$ cat config.mk
export PLATFORM = asap7
export DESIGN_NAME = lcd_hd44780_ctrl
export DESIGN_NICKNAME = d
export VERILOG_FILES = /design/src/rtl/lcd_hd44780_ctrl.sv
export SDC_FILE = /design/constraint.sdc
export NUM_CORES = 1
export LEC_CHECK = 0
export BUFFER_PORTS_ARGS = -buffer_cell BUFx2_ASAP7_75t_R
export CAP_MARGIN = 20
export CORE_ASPECT_RATIO = 0.5
export CORE_MARGIN = 1
export CORE_UTILIZATION = 35
export CORNER = BC
export CTS_CLUSTER_SIZE = 28
export DETAILED_ROUTE_END_ITERATION = 10
export SLEW_MARGIN = 0
export SYNTH_ARGS = -nofsm -noshare
export SYNTH_HDL_FRONTEND = slang
export SYNTH_SLANG_ARGS = --single-unit
export TNS_END_PERCENT = 30
$ cat constraint.sdc
# times in ps, capacitances in fF
create_clock -name clk -period 680 [get_ports clk]
set_input_delay 136 -clock clk [delete_from_list [all_inputs] [get_ports clk]]
set_output_delay 136 -clock clk [all_outputs]
set_load 5 [all_outputs]
$ cat src/rtl/lcd_hd44780_ctrl.sv
`default_nettype none
// ============================================================================
//  Module   : lcd_hd44780_ctrl
//  Purpose  : Write-only HD44780 character-LCD controller. Runs the power-on
//             init sequence on its own, then accepts bytes over a
//             valid/ready handshake and strobes them onto the LCD bus with
//             setup, enable-high, hold and execution-wait timing.
//  Revision : 1.0 - initial release
// ============================================================================
module lcd_hd44780_ctrl #(
   parameter int T_POWERUP   = 750000,
   parameter int T_SETUP     = 2,
   parameter int T_EN_HIGH   = 25,
   parameter int T_HOLD      = 2,
   parameter int T_EXEC      = 2000,
   parameter int T_EXEC_LONG = 82000
) (
   input  logic       clk,
   input  logic       reset_n,
   input  logic       cmd_valid,
   input  logic       cmd_rs,
   input  logic [7:0] cmd_data,
   output logic       cmd_ready,
   output logic       init_done,
   output logic       busy,
   output logic       lcd_rs,
   output logic       lcd_rw,
   output logic [7:0] lcd_data,
   output logic       lcd_en
);

   // A timing value of 0 still has to last one cycle.
   localparam int c_PU = (T_POWERUP   < 1) ? 1 : T_POWERUP;
   localparam int c_SU = (T_SETUP     < 1) ? 1 : T_SETUP;
   localparam int c_EN = (T_EN_HIGH   < 1) ? 1 : T_EN_HIGH;
   localparam int c_HO = (T_HOLD      < 1) ? 1 : T_HOLD;
   localparam int c_EX = (T_EXEC      < 1) ? 1 : T_EXEC;
   localparam int c_EL = (T_EXEC_LONG < 1) ? 1 : T_EXEC_LONG;

   // Widest interval decides the width of the shared counter.
   localparam int c_MAX_A = (c_PU    > c_SU) ? c_PU    : c_SU;
   localparam int c_MAX_B = (c_MAX_A > c_EN) ? c_MAX_A : c_EN;
   localparam int c_MAX_C = (c_MAX_B > c_HO) ? c_MAX_B : c_HO;
   localparam int c_MAX_D = (c_MAX_C > c_EX) ? c_MAX_C : c_EX;
   localparam int c_MAX   = (c_MAX_D > c_EL) ? c_MAX_D : c_EL;
   localparam int c_CW    = $clog2(c_MAX) + 1;

   // Each load is the interval minus one so a state lasts exactly its interval.
   localparam logic [c_CW-1:0] c_PU_LAST = c_CW'(c_PU - 1);
   localparam logic [c_CW-1:0] c_SU_LOAD = c_CW'(c_SU - 1);
   localparam logic [c_CW-1:0] c_EN_LOAD = c_CW'(c_EN - 1);
   localparam logic [c_CW-1:0] c_HO_LOAD = c_CW'(c_HO - 1);
   localparam logic [c_CW-1:0] c_EX_LOAD = c_CW'(c_EX - 1);
   localparam logic [c_CW-1:0] c_EL_LOAD = c_CW'(c_EL - 1);
   localparam logic [c_CW-1:0] c_CNT_ONE = c_CW'(1);
   localparam logic [2:0]      c_INIT_END = 3'd7;

   typedef enum logic [2:0] {
      S_POWERUP   = 3'd0,
      S_INIT_LOAD = 3'd1,
      S_SETUP     = 3'd2,
      S_PULSE     = 3'd3,
      S_HOLD      = 3'd4,
      S_WAIT      = 3'd5,
      S_IDLE      = 3'd6
   } state_t;

   state_t            r_state;
   state_t            w_next;
   logic [c_CW-1:0]   r_cnt;
   logic [c_CW-1:0]   w_cnt_next;
   logic [2:0]        r_init_idx;     // next init entry to issue; 7 = all issued
   logic              r_in_init;
   logic              r_long;         // current byte needs the long execution wait
   logic              r_lcd_rs;
   logic [7:0]        r_lcd_data;
   logic              r_lcd_en;
   logic              r_cmd_ready;
   logic              r_busy;
   logic              r_init_done;
   logic              w_load_init;
   logic              w_accept;
   logic              w_finish_init;
   logic [7:0]        w_init_byte;

   // Power-on init table indexed by the entry counter.
   always_comb begin
      w_init_byte = 8'h0C;
      case (r_init_idx)
         3'd0, 3'd1, 3'd2: w_init_byte = 8'h38;   // 8-bit bus, 2 lines, 5x8 font
         3'd3:             w_init_byte = 8'h08;   // display off
         3'd4:             w_init_byte = 8'h01;   // clear
         3'd5:             w_init_byte = 8'h06;   // entry mode: increment, no shift
         default:          w_init_byte = 8'h0C;   // display on, cursor off
      endcase
   end

   // Next-state, counter reload and byte-load decisions.
   // Init entries are loaded on the transition into SETUP, so an init entry
   // costs the same SETUP+PULSE+HOLD+WAIT budget as a host byte; S_INIT_LOAD
   // is only entered if the state register is ever disturbed.
   always_comb begin
      w_next        = r_state;
      w_cnt_next    = r_cnt;
      w_load_init   = 1'b0;
      w_accept      = 1'b0;
      w_finish_init = 1'b0;
      case (r_state)
         S_POWERUP: begin
            // Elapsed-time count starting from the reset cycle.
            if (r_cnt == c_PU_LAST) begin
               w_next      = S_SETUP;
               w_cnt_next  = c_SU_LOAD;
               w_load_init = 1'b1;
            end else begin
               w_cnt_next = r_cnt + c_CNT_ONE;
            end
         end
         S_INIT_LOAD: begin
            w_next      = S_SETUP;
            w_cnt_next  = c_SU_LOAD;
            w_load_init = 1'b1;
         end
         S_SETUP: begin
            if (r_cnt == '0) begin
               w_next     = S_PULSE;
               w_cnt_next = c_EN_LOAD;
            end else begin
               w_cnt_next = r_cnt - c_CNT_ONE;
            end
         end
         S_PULSE: begin
            if (r_cnt == '0) begin
               w_next     = S_HOLD;
               w_cnt_next = c_HO_LOAD;
            end else begin
               w_cnt_next = r_cnt - c_CNT_ONE;
            end
         end
         S_HOLD: begin
            if (r_cnt == '0) begin
               w_next     = S_WAIT;
               w_cnt_next = r_long ? c_EL_LOAD : c_EX_LOAD;
            end else begin
               w_cnt_next = r_cnt - c_CNT_ONE;
            end
         end
         S_WAIT: begin
            if (r_cnt == '0) begin
               if (r_in_init && (r_init_idx != c_INIT_END)) begin
                  w_next      = S_SETUP;
                  w_cnt_next  = c_SU_LOAD;
                  w_load_init = 1'b1;
               end else begin
                  w_next        = S_IDLE;
                  w_cnt_next    = '0;
                  w_finish_init = r_in_init;
               end
            end else begin
               w_cnt_next = r_cnt - c_CNT_ONE;
            end
         end
         S_IDLE: begin
            if (cmd_valid && r_cmd_ready) begin
               w_next     = S_SETUP;
               w_cnt_next = c_SU_LOAD;
               w_accept   = 1'b1;
            end
         end
         default: begin
            w_next     = S_POWERUP;
            w_cnt_next = '0;
         end
      endcase
   end

   // State and shared counter registers.
   always_ff @(posedge clk or negedge reset_n) begin
      if (!reset_n) begin
         r_state <= S_POWERUP;
         r_cnt   <= '0;
      end else begin
         r_state <= w_next;
         r_cnt   <= w_cnt_next;
      end
   end

   // Latch the byte to send (init entry or accepted host byte) and its wait class.
   always_ff @(posedge clk or negedge reset_n) begin
      if (!reset_n) begin
         r_lcd_rs   <= 1'b0;
         r_lcd_data <= 8'h00;
         r_long     <= 1'b0;
         r_init_idx <= 3'd0;
      end else if (w_load_init) begin
         r_lcd_rs   <= 1'b0;
         r_lcd_data <= w_init_byte;
         r_long     <= 1'b1;
         r_init_idx <= r_init_idx + 3'd1;
      end else if (w_accept) begin
         r_lcd_rs   <= cmd_rs;
         r_lcd_data <= cmd_data;
         // Clear (0x01) and home (0x02/0x03) are the slow instructions.
         r_long     <= (!cmd_rs) && (cmd_data[7:2] == 6'd0);
      end
   end

   // Init-progress flag and the sticky completion flag.
   always_ff @(posedge clk or negedge reset_n) begin
      if (!reset_n) begin
         r_in_init   <= 1'b1;
         r_init_done <= 1'b0;
      end else if (w_finish_init) begin
         r_in_init   <= 1'b0;
         r_init_done <= 1'b1;
      end
   end

   // Registered strobes and status decoded from the upcoming state.
   always_ff @(posedge clk or negedge reset_n) begin
      if (!reset_n) begin
         r_lcd_en    <= 1'b0;
         r_cmd_ready <= 1'b0;
         r_busy      <= 1'b1;
      end else begin
         r_lcd_en    <= (w_next == S_PULSE);
         r_cmd_ready <= (w_next == S_IDLE);
         r_busy      <= (w_next != S_IDLE);
      end
   end

   assign cmd_ready = r_cmd_ready;
   assign init_done = r_init_done;
   assign busy      = r_busy;
   assign lcd_rs    = r_lcd_rs;
   assign lcd_rw    = 1'b0;
   assign lcd_data  = r_lcd_data;
   assign lcd_en    = r_lcd_en;

endmodule
`default_nettype wire
==> results of run 1 <==
## per-stage QoR
step                      area [um2]  instances  utilization   power, W
after floorplan                 49.1        418            -  0.0000608
after global placement          49.9        470        0.376  0.0000646
after detailed placement        50.1        471        0.377  0.0000646
after CTS                       51.0        479        0.384   0.000129
after global routing            51.0        479        0.384   0.000132
final                           51.0        479        0.384   0.000128
## per-layer routing
| metal | routed length, um | GRT usage |
|---|---|---|
| M7 | 0 | 0 |
| M6 | 0 | 0 |
| M5 | 17 | 0.00912 |
| M4 | 85 | 0.0165 |
| M3 | 442 | 0.121 |
| M2 | 424 | 0.164 |
## final cells by class
type	count	area, um2
clock inverters	2	0.190
flip-flops and latches	42	15.9
fillers	705	82.0
multi-input cells	251	26.4
inverters	50	2.19
well taps	60	1.75
clock buffers	6	0.744
tie cells	43	1.88
repair buffers	25	1.90
## flip-flops by register name, summed over array words and instances (netlist names)
name and cells:
busy 1, cmd_ready 1, init_done 1, lcd_data 8, lcd_en 1, lcd_rs 1
r_cnt 21, r_in_init 1, r_init_idx 3, r_long 1, r_state 3
## worst register-to-register path: cells and delay by family, from the launching register on
kind	cells	stage delay [ps]
compound gates	3	81
buf+inv	1	26
flops	1	72
simple gates	3	106
## logic make-up after synthesis
logic type,Yosys count,synth area share
other cells,2,0.00185
buf+inv,82,0.103
xor+xnor,9,0.0308
compound gates,98,0.243
simple gates,144,0.286
flops,42,0.337
## power by group
group          internal (W)  switching [W]  leakage [nW]
logic            0.00000156     0.00000557          23.9
clock network     0.0000298      0.0000355         0.756
registers         0.0000556   0.0000000916          4.41
## worst min-delay path by stage
stage	start	end	slack, ps	cells after the start
after global routing	init_done$_DFFE_PN0P_	init_done$_DFFE_PN0P_	40	1
after detailed placement	init_done$_DFFE_PN0P_	init_done$_DFFE_PN0P_	38	1
final	init_done$_DFFE_PN0P_	init_done$_DFFE_PN0P_	38	1
after CTS	init_done$_DFFE_PN0P_	init_done$_DFFE_PN0P_	38	1
after global placement	init_done$_DFFE_PN0P_	init_done$_DFFE_PN0P_	38	1
after floorplan	init_done$_DFFE_PN0P_	init_done$_DFFE_PN0P_	36	1
## cells in the mapped netlist
| master | number | area [um2] |
|---|---|---|
| OA21x2 | 21 | 2.14 |
| TIEHIx1 | 1 | 0.0437 |
| AND4x1 | 7 | 0.714 |
| AO21x1 | 22 | 1.92 |
| XOR2x2 | 2 | 0.321 |
| AND2x4 | 1 | 0.146 |
| AND2x2 | 14 | 1.22 |
| INVx1 | 50 | 2.19 |
| OA211x2 | 10 | 1.17 |
| AO221x1 | 15 | 2.19 |
| OA31x2 | 2 | 0.437 |
| NAND3x1 | 3 | 0.481 |
| OR4x1 | 13 | 1.33 |
| AOI22x1 | 2 | 0.292 |
| BUFx3 | 4 | 0.350 |
| AOI211x1 | 2 | 0.350 |
| NOR3x1 | 2 | 0.321 |
| OR3x1 | 19 | 1.66 |
| OR4x2 | 1 | 0.117 |
| BUFx2 | 23 | 1.68 |
| NAND2x1 | 26 | 2.27 |
| TIELOx1 | 1 | 0.0437 |
| BUFx4f | 3 | 0.350 |
| AO32x1 | 5 | 0.583 |
| AND3x1 | 22 | 1.92 |
| OAI21x1 | 10 | 1.17 |
| OA33x2 | 2 | 0.292 |
| AOI21x1 | 3 | 0.350 |
| AND5x1 | 1 | 0.117 |
| XNOR2x1 | 1 | 0.175 |
| NOR2x1 | 21 | 1.84 |
| BUFx6f | 2 | 0.292 |
| OR5x1 | 5 | 0.583 |
| DFFASRHQNx1 | 42 | 15.9 |
| OA22x2 | 4 | 0.583 |
| OR2x2 | 9 | 0.787 |
| XNOR2x2 | 6 | 0.962 |
==> flow_metrics.env, run 1 <==
export IMPL_route_vias_total=3544
export IMPL_ir_drop_mv=1.31
export IMPL_rrSetupSlack_ps=392
export IMPL_place_gp_congestion=0.562
export IMPL_syn_inst=377
export IMPL_syn_avg_cell_area_um2=0.125
export IMPL_cp_depth=7
export IMPL_rsz0062_at_grt="no"
export IMPL_grt_max_degree=43
export IMPL_startpoint_type="register"
export IMPL_h_tree_depth=2
export IMPL_cts_max_path_buffers=2
export IMPL_wl_um=969
export IMPL_cts_root_buf="BUFx4"
export IMPL_nets=430
export IMPL_critical_path_slowest_cell="DFFASRHQNx1"
export IMPL_drtPass1Iterations=4
export IMPL_worstSetupStartpoint="r_cnt[0]$_DFFE_PN0P_"
export IMPL_ys_ff_latch=42
export IMPL_path_cells="AND3x1 -> AND2x2 -> AOI21x1 -> BUFx6f -> AO32x1 -> AND2x2 -> OA33x2"
export IMPL_wl_per_cell_um=2.02
export IMPL_track_usage=0.0639
export IMPL_ys_types=37
export IMPL_die_h_um=10.2
export IMPL_path_clk_slew_ps=21
export IMPL_cp_end_kind="register"
export IMPL_critPathBufInv=1
export IMPL_worst_pin_slew_ps=148
export IMPL_cts_buffers=5
export IMPL_coreArea_um2=133
export IMPL_die_w_um=18.4
export IMPL_crit_fanout=14
export IMPL_ant_nets=0
export IMPL_maxSlewViolCount=0
export IMPL_portBuffers=24
export IMPL_start_util=0.356
export IMPL_min_path_type="register to register"
export IMPL_rr_worst_depth=7
export IMPL_drc=0
export IMPL_cp_required_ps=720
export IMPL_syn_area_um2=47.3
export IMPL_p_leak_nw=29.1
export IMPL_final_hold_violation_count=0
export IMPL_cp_common_cell="AND2x2"
export IMPL_grt_ovfl_total=0
export IMPL_setup_viol=0
export IMPL_areaGrowthSynthToFinish_pct=7.83
export IMPL_outcome="finished, final reports clean"
export IMPL_fin_crit_ps=288
export IMPL_grt_first_pass_wirelength_mm=1.55
export IMPL_dieArea_um2=188
export IMPL_drt_first_iter_violations=145
export IMPL_ys_warn_count=1
export IMPL_layout_commonest_cell="INVx1"
export IMPL_reg2reg_from="r_cnt[0]$_DFFE_PN0P_"
export IMPL_max_freq_ghz=3.47
export IMPL_ctsResizeCount=0
export IMPL_hpwlAfterDp_um=687
export IMPL_fp_row_count=30
export IMPL_crit_type="register to register"
export IMPL_r2r_end="r_cnt[7]$_DFFE_PN0P_"
export IMPL_layout_common_cells="50 x INVx1, 42 x DFFASRHQNx1, 42 x TIEHIx1, 26 x NAND2x1, 24 x BUFx2"
export IMPL_maxCapViolCount=0
export IMPL_timing_setup_tns_ps=0
export IMPL_routed_via_density=7.40
export IMPL_cts_tree="done"
export IMPL_fin_crit_sh=0.424
export IMPL_diodes=0
export IMPL_setup_slack_ps=392
export IMPL_clock_sinks=42
export IMPL_grt_pass1_vias=3149
export IMPL_cts_setup_buffers=0
export IMPL_io_pins=26
export IMPL_crit_end="r_cnt[7]$_DFFE_PN0P_"
export IMPL_cellPowerDensity_mw_per_mm2=2510
export IMPL_dp_slack_ps=371
export IMPL_cpPeakStageDelay_ps=72
export IMPL_synth_seq_area_share=0.337
export IMPL_hold_slack_ps=37.7
export IMPL_postCtsHoldBufs=0
export IMPL_slew_headroom=0.538
export IMPL_drive_gt1_frac=0.251
export IMPL_insertion_delay_ps=44
export IMPL_crit_arrival_ps=328
export IMPL_path_delay_family="simple AND/OR/NAND/NOR gates"
export IMPL_clock_skew_ps=3.18
No activity file was read; power rests on OpenSTA's default activity.
==> inputs of run 2 (changes only) <==
==> constraint.sdc (replaced) <==
# times in ps, capacitances in fF
create_clock -name clk -period 270 [get_ports clk]
set_input_delay 54 -clock clk [delete_from_list [all_inputs] [get_ports clk]]
set_output_delay 54 -clock clk [all_outputs]
set_load 5 [all_outputs]
==> run 2 against run 1 <==
Non-clock buffer count increased by 27; flip-flop and latch count unchanged; global-route usage is 0.19 points higher; setup slack worse by 380 ps; sequential share of layout area shrank 1.3 points; highest routed layer unchanged; maximum frequency rose by 10%; cell area rose by 4.3%; clock power up 120%; via count is 3.9% higher.
==> flow_metrics.env, run 2 (same netlist as run 1, synthesis figures left out) <==
export IMPL_h_tree_depth=2
export IMPL_worstSetupStartpoint="r_cnt[3]$_DFFE_PN0P_"
export IMPL_dieArea_um2=188
export IMPL_max_freq_ghz=3.82
export IMPL_fin_crit_sh=0.969
export IMPL_route_vias_total=3681
export IMPL_setup_slack_ps=8.32
export IMPL_worst_pin_slew_ps=89.5
export IMPL_maxCapViolCount=0
export IMPL_place_gp_congestion=0.566
export IMPL_rrSetupSlack_ps=8
export IMPL_drt_first_iter_violations=100
export IMPL_largest_reg_flops=21
export IMPL_crit_arrival_ps=302
export IMPL_grt_max_degree=27
export IMPL_track_usage=0.0657
export IMPL_timing_setup_tns_ps=0
export IMPL_layout_common_cells="50 x INVx1, 42 x DFFASRHQNx1, 42 x TIEHIx1, 28 x BUFx3, 26 x NAND2x1"
export IMPL_start_util=0.356
export IMPL_clock_skew_ps=3.86
export IMPL_drtPass1Iterations=6
export IMPL_crit_fanout=12
export IMPL_dp_slack_ps=18.2
export IMPL_areaGrowthSynthToFinish_pct=12.4
export IMPL_p_leak_nw=32.7
export IMPL_grt_ovfl_total=0
export IMPL_fin_crit_ps=262
export IMPL_insertion_delay_ps=45
export IMPL_ctsResizeCount=0
export IMPL_coreArea_um2=133
export IMPL_die_w_um=18.4
export IMPL_rr_worst_depth=8
export IMPL_slew_headroom=0.720
export IMPL_fill_cells=673
export IMPL_ir_drop_mv=3.40
export IMPL_crit_end="r_cnt[15]$_DFFE_PN0P_"
export IMPL_reg2reg_from="r_cnt[3]$_DFFE_PN0P_"
export IMPL_fp_row_count=30
export IMPL_die_h_um=10.2
export IMPL_seqCellArea_um2=15.9
export IMPL_min_path_type="input port to async pin"
export IMPL_drc=0
export IMPL_setup_viol=0
export IMPL_wl_per_cell_um=1.98
export IMPL_diodes=0
export IMPL_cts_tree="done"
export IMPL_multiInputGateArea_um2=26.4
export IMPL_nets=457
export IMPL_clock_sinks=42
export IMPL_postCtsHoldBufs=0
export IMPL_cp_required_ps=310
export IMPL_routed_via_density=7.27
export IMPL_final_hold_violation_count=0
export IMPL_ant_nets=0
export IMPL_r2r_end="r_cnt[15]$_DFFE_PN0P_"
export IMPL_grt_pass1_vias=3284
export IMPL_cts_setup_buffers=0
export IMPL_cts_max_path_buffers=2
export IMPL_io_pins=26
export IMPL_rsz0062_at_grt="no"
export IMPL_outcome="finished, final reports clean"
export IMPL_largest_register="r_cnt"
export IMPL_path_clk_slew_ps=22
export IMPL_cellPowerDensity_mw_per_mm2=5690
export IMPL_hpwlAfterDp_um=756
export IMPL_wl_mm=1.00
export IMPL_maxSlewViolCount=0
export IMPL_cts_buffers=5
export IMPL_startpoint_type="register"
export IMPL_layout_commonest_cell="INVx1"
export IMPL_cts_root_buf="BUFx4"
export IMPL_grt_first_pass_wirelength_mm=1.61
export IMPL_drive_gt1_frac=0.296
export IMPL_cp_end_kind="register"
export IMPL_crit_type="register to register"
export IMPL_portBuffers=24
-- run 2: power breakdown --
part	internal, W	switching (W)	leakage, nW
sequential	0.000140	0.000000200	4.41
combinational	0.00000431	0.0000140	27.7
clock	0.0000532	0.0000910	0.609
-- run 2: per-stage QoR --
step	total power, W	utilization	instances	hold WS (ps)	area (um2)
3_3_place_gp	0.000163	0.394	498	38.4	52.4
4_1_cts	0.000305	0.400	506	21.0	53.2
5_1_grt	0.000314	0.400	506	20.2	53.2
3_5_place_dp	0.000163	0.394	498	37.7	52.4
2_1_floorplan	0.000153	-	418	28.2	49.1
6_report	0.000303	0.400	506	18.5	53.2
-- run 2: how the worst min path moves through the flow --
stage                           from               endpoint  slack (ps)  depth (start not counted)
2_1_floorplan                reset_n         busy$_DFF_PN1_          28                          0
3_3_place_gp   init_done$_DFFE_PN0P_  init_done$_DFFE_PN0P_          38                          1
3_5_place_dp   init_done$_DFFE_PN0P_  init_done$_DFFE_PN0P_          38                          1
4_1_cts                      reset_n     lcd_rs$_DFFE_PN0P_          21                          1
5_1_grt                      reset_n     lcd_rs$_DFFE_PN0P_          20                          1
6_report                     reset_n     lcd_rs$_DFFE_PN0P_          18                          1
-- run 2: worst max-delay path: stages (launching register included) --
cell         delay (ps)
DFFASRHQNx1          45
BUFx3                20
AND5x1               40
AND4x1               40
AOI21x1              29
BUFx3                29
OA21x2               17
OA31x2               16
AO21x1               15
-- run 2: area by class of cell --
| class | instances | share of cell area |
|---|---|---|
| inverters | 50 | 0.0411 |
| multi-input cells | 251 | 0.497 |
| tie cells | 43 | 0.0354 |
| well taps | 60 | 0.0329 |
| flip-flops and latches | 42 | 0.299 |
| clock buffers | 5 | 0.00959 |
| clock inverters | 3 | 0.00548 |
| repair buffers | 52 | 0.0789 |
-- run 2: metal layers --
layer	GRT usage	up-vias	wire, um
M7	0	-	0
M6	0	0	0
M5	0.00866	0	13
M4	0.0169	20	83
M3	0.133	190	483
M2	0.159	2063	421
M1	-	1408	-
==> inputs of run 3 (changes only) <==
--- a/config.mk
+++ b/config.mk
@@ -13,6 +13,7 @@
 export CORNER = BC
 export CTS_CLUSTER_SIZE = 28
 export DETAILED_ROUTE_END_ITERATION = 10
+export GPL_TIMING_DRIVEN = 0
 export SLEW_MARGIN = 0
 export SYNTH_ARGS = -nofsm -noshare
 export SYNTH_HDL_FRONTEND = slang
==> run 3 against run 2 <==
Non-clock buffer count up 4; power down 2.1%; global-route usage up 0.15 points; die area unchanged; combinational power about the same; setup slack worse by 2.5 ps; worst hold slack better by 9.5 ps; critical path depth up 1; clock skew down 0.41 ps; register-to-register slack worse by 3 ps; sequential power about the same; maximum frequency down 0.95%.
==> flow_metrics.env, run 3 (same netlist as run 1, synthesis figures left out) <==
export IMPL_use_m2=0.173
export IMPL_largest_register="r_cnt"
export IMPL_rsz0062_at_grt="no"
export IMPL_ir_drop_mv=2.52
export IMPL_fill_cells=729
export IMPL_cts_buffers=5
export IMPL_p_switching_w=0.0000984
export IMPL_crit_fanout=10
export IMPL_use_m3=0.127
export IMPL_crit_arrival_ps=296
export IMPL_nets=461
export IMPL_clockPowerShare=0.465
export IMPL_path_clk_slew_ps=20
export IMPL_cp_depth=9
export IMPL_grt_max_degree=43
export IMPL_largest_reg_flops=21
export IMPL_areaGrowthSynthToFinish_pct=12.8
export IMPL_holdPathEnd="lcd_data[5]$_DFFE_PN0P_"
export IMPL_r2r_end="lcd_data[3]$_DFFE_PN0P_"
export IMPL_die_h_um=10.2
export IMPL_drt_first_iter_violations=104
export IMPL_max_freq_ghz=3.79
export IMPL_die_w_um=18.4
export IMPL_hpwlAfterDp_um=750
export IMPL_io_pins=26
export IMPL_diodes=0
export IMPL_cts_setup_buffers=0
export IMPL_critPathBufInv=3
export IMPL_rr_worst_depth=9
export IMPL_drive_gt1_frac=0.302
export IMPL_wl_mm=1.02
export IMPL_grt_pass1_vias=3248
export IMPL_layout_common_cells="50 x INVx1, 48 x BUFx2, 42 x DFFASRHQNx1, 42 x TIEHIx1, 26 x NAND2x1"
export IMPL_track_usage=0.0673
export IMPL_power_frac_seq=0.474
export IMPL_routed_via_density=7.37
export IMPL_cellPowerDensity_mw_per_mm2=5560
export IMPL_cts_root_buf="BUFx4"
export IMPL_maxSlewViolCount=0
export IMPL_final_hold_violation_count=0
export IMPL_cpPeakStageDelay_ps=43
export IMPL_hold_path_depth=2
export IMPL_outcome="finished, final reports clean"
export IMPL_layout_commonest_cell="INVx1"
export IMPL_slew_headroom=0.549
export IMPL_rrSetupSlack_ps=6
export IMPL_p_int_w=0.000198
export IMPL_wl_per_cell_um=2.00
export IMPL_clock_skew_ps=3.44
export IMPL_drc=0
export IMPL_dieArea_um2=188
export IMPL_timing_setup_tns_ps=0
export IMPL_cp_common_cell="BUFx4f"
export IMPL_path_delay_family="simple AND/OR/NAND/NOR gates"
export IMPL_fp_row_count=30
export IMPL_cts_tree="done"
export IMPL_insertion_delay_ps=44
export IMPL_min_path_type="input port to register"
export IMPL_hold_start="cmd_data[5]"
export IMPL_setup_viol=0
export IMPL_combinationalPowerShare=0.061
export IMPL_coreArea_um2=133
export IMPL_cp_required_ps=301
export IMPL_cts_max_path_buffers=2
export IMPL_path_cells="BUFx4f -> OR4x1 -> OR5x1 -> OA31x2 -> OA33x2 -> BUFx4f -> BUFx6f -> NAND2x1 -> OA21x2"
export IMPL_crit_type="register to register"
export IMPL_h_tree_depth=2
export IMPL_drtPass1Iterations=2
export IMPL_ctsResizeCount=0
export IMPL_p_leak_nw=32.5
export IMPL_reg2reg_from="r_cnt[3]$_DFFE_PN0P_"
export IMPL_postCtsHoldBufs=0
export IMPL_place_gp_congestion=0.558
export IMPL_power_total_w=0.000296
export IMPL_portBuffers=24
export IMPL_route_vias_total=3757
export IMPL_cp_end_kind="register"
export IMPL_startpoint_type="register"
export IMPL_fin_crit_ps=264
export IMPL_switching_share=0.332
export IMPL_ant_nets=0
export IMPL_start_util=0.356
export IMPL_grt_first_pass_wirelength_mm=1.61
export IMPL_worst_pin_slew_ps=144
export IMPL_clock_sinks=42
export IMPL_grtUsagem4=0.0150
export IMPL_maxCapViolCount=0
export IMPL_grt_ovfl_total=0
export IMPL_critical_path_slowest_cell="DFFASRHQNx1"
export IMPL_fin_crit_sh=0.979
export IMPL_top_usage_layer="M2"
[run 3: area by class of cell]
cell class | instances | area (um2) | area share
buffer | 32 | 2.67 | 0.0500
clock buffer | 6 | 0.583 | 0.0109
clock inverter | 2 | 0.160 | 0.00301
inverter | 50 | 2.19 | 0.0410
multi-input combinational | 251 | 26.4 | 0.496
sequential | 42 | 15.9 | 0.298
tap | 60 | 1.75 | 0.0328
tie | 43 | 1.88 | 0.0353
timing repair buffer | 24 | 1.75 | 0.0328
[run 3: worst max-delay path by stage]
stage	start	to	slack, ps
after floorplan	r_cnt[3]$_DFFE_PN0P_	lcd_data[3]$_DFFE_PN0P_	25
after global placement	r_cnt[3]$_DFFE_PN0P_	lcd_data[1]$_DFFE_PN0P_	12
after detailed placement	r_cnt[3]$_DFFE_PN0P_	lcd_data[3]$_DFFE_PN0P_	11
after CTS	r_cnt[3]$_DFFE_PN0P_	lcd_data[3]$_DFFE_PN0P_	8
after global routing	r_cnt[13]$_DFFE_PN0P_	r_cnt[19]$_DFFE_PN0P_	3
final	r_cnt[3]$_DFFE_PN0P_	lcd_data[3]$_DFFE_PN0P_	6
[run 3: through the flow]
| step | area, um2 | hold slack [ps] | setup WS, ps | cells | util |
|---|---|---|---|---|---|
| global placement | 52.6 | 37.6 | 12.2 | 502 | 0.396 |
| global route | 53.3 | 26.5 | 2.68 | 510 | 0.401 |
| detailed placement | 52.6 | 38.1 | 11.4 | 502 | 0.396 |
| finish | 53.3 | 28.0 | 5.80 | 510 | 0.401 |
| CTS | 53.3 | 26.7 | 7.79 | 510 | 0.401 |
| floorplan | 49.1 | 28.2 | 25.4 | 418 | - |
[run 3: metal layers]
layer / wire length, um / share of wire / vias up
M4: 88 / 0.086 / 22
M6: 0 / 0 / 0
M7: 0 / 0 / -
M5: 17 / 0.017 / 0
M1: - / - / 1416
M3: 460 / 0.45 / 193
M2: 452 / 0.44 / 2126
[run 3: worst reg2reg max path, delay by kind of cell, from the launching register on]
family          cells  stage delay, ps
simple gates        3              87
compound gates      3              66
buf+inv             3              57
flops               1              43
[run 3: power by group through the flow]
stage	combinational (W)	clock, W	sequential [W]
6_report	0.0000182	0.000138	0.000140
5_1_grt	0.0000197	0.000147	0.000140
4_1_cts	0.0000181	0.000141	0.000140
3_5_place_dp	0.0000181	0	0.000145
3_3_place_gp	0.0000180	0	0.000145
2_1_floorplan	0.00000832	0	0.000145
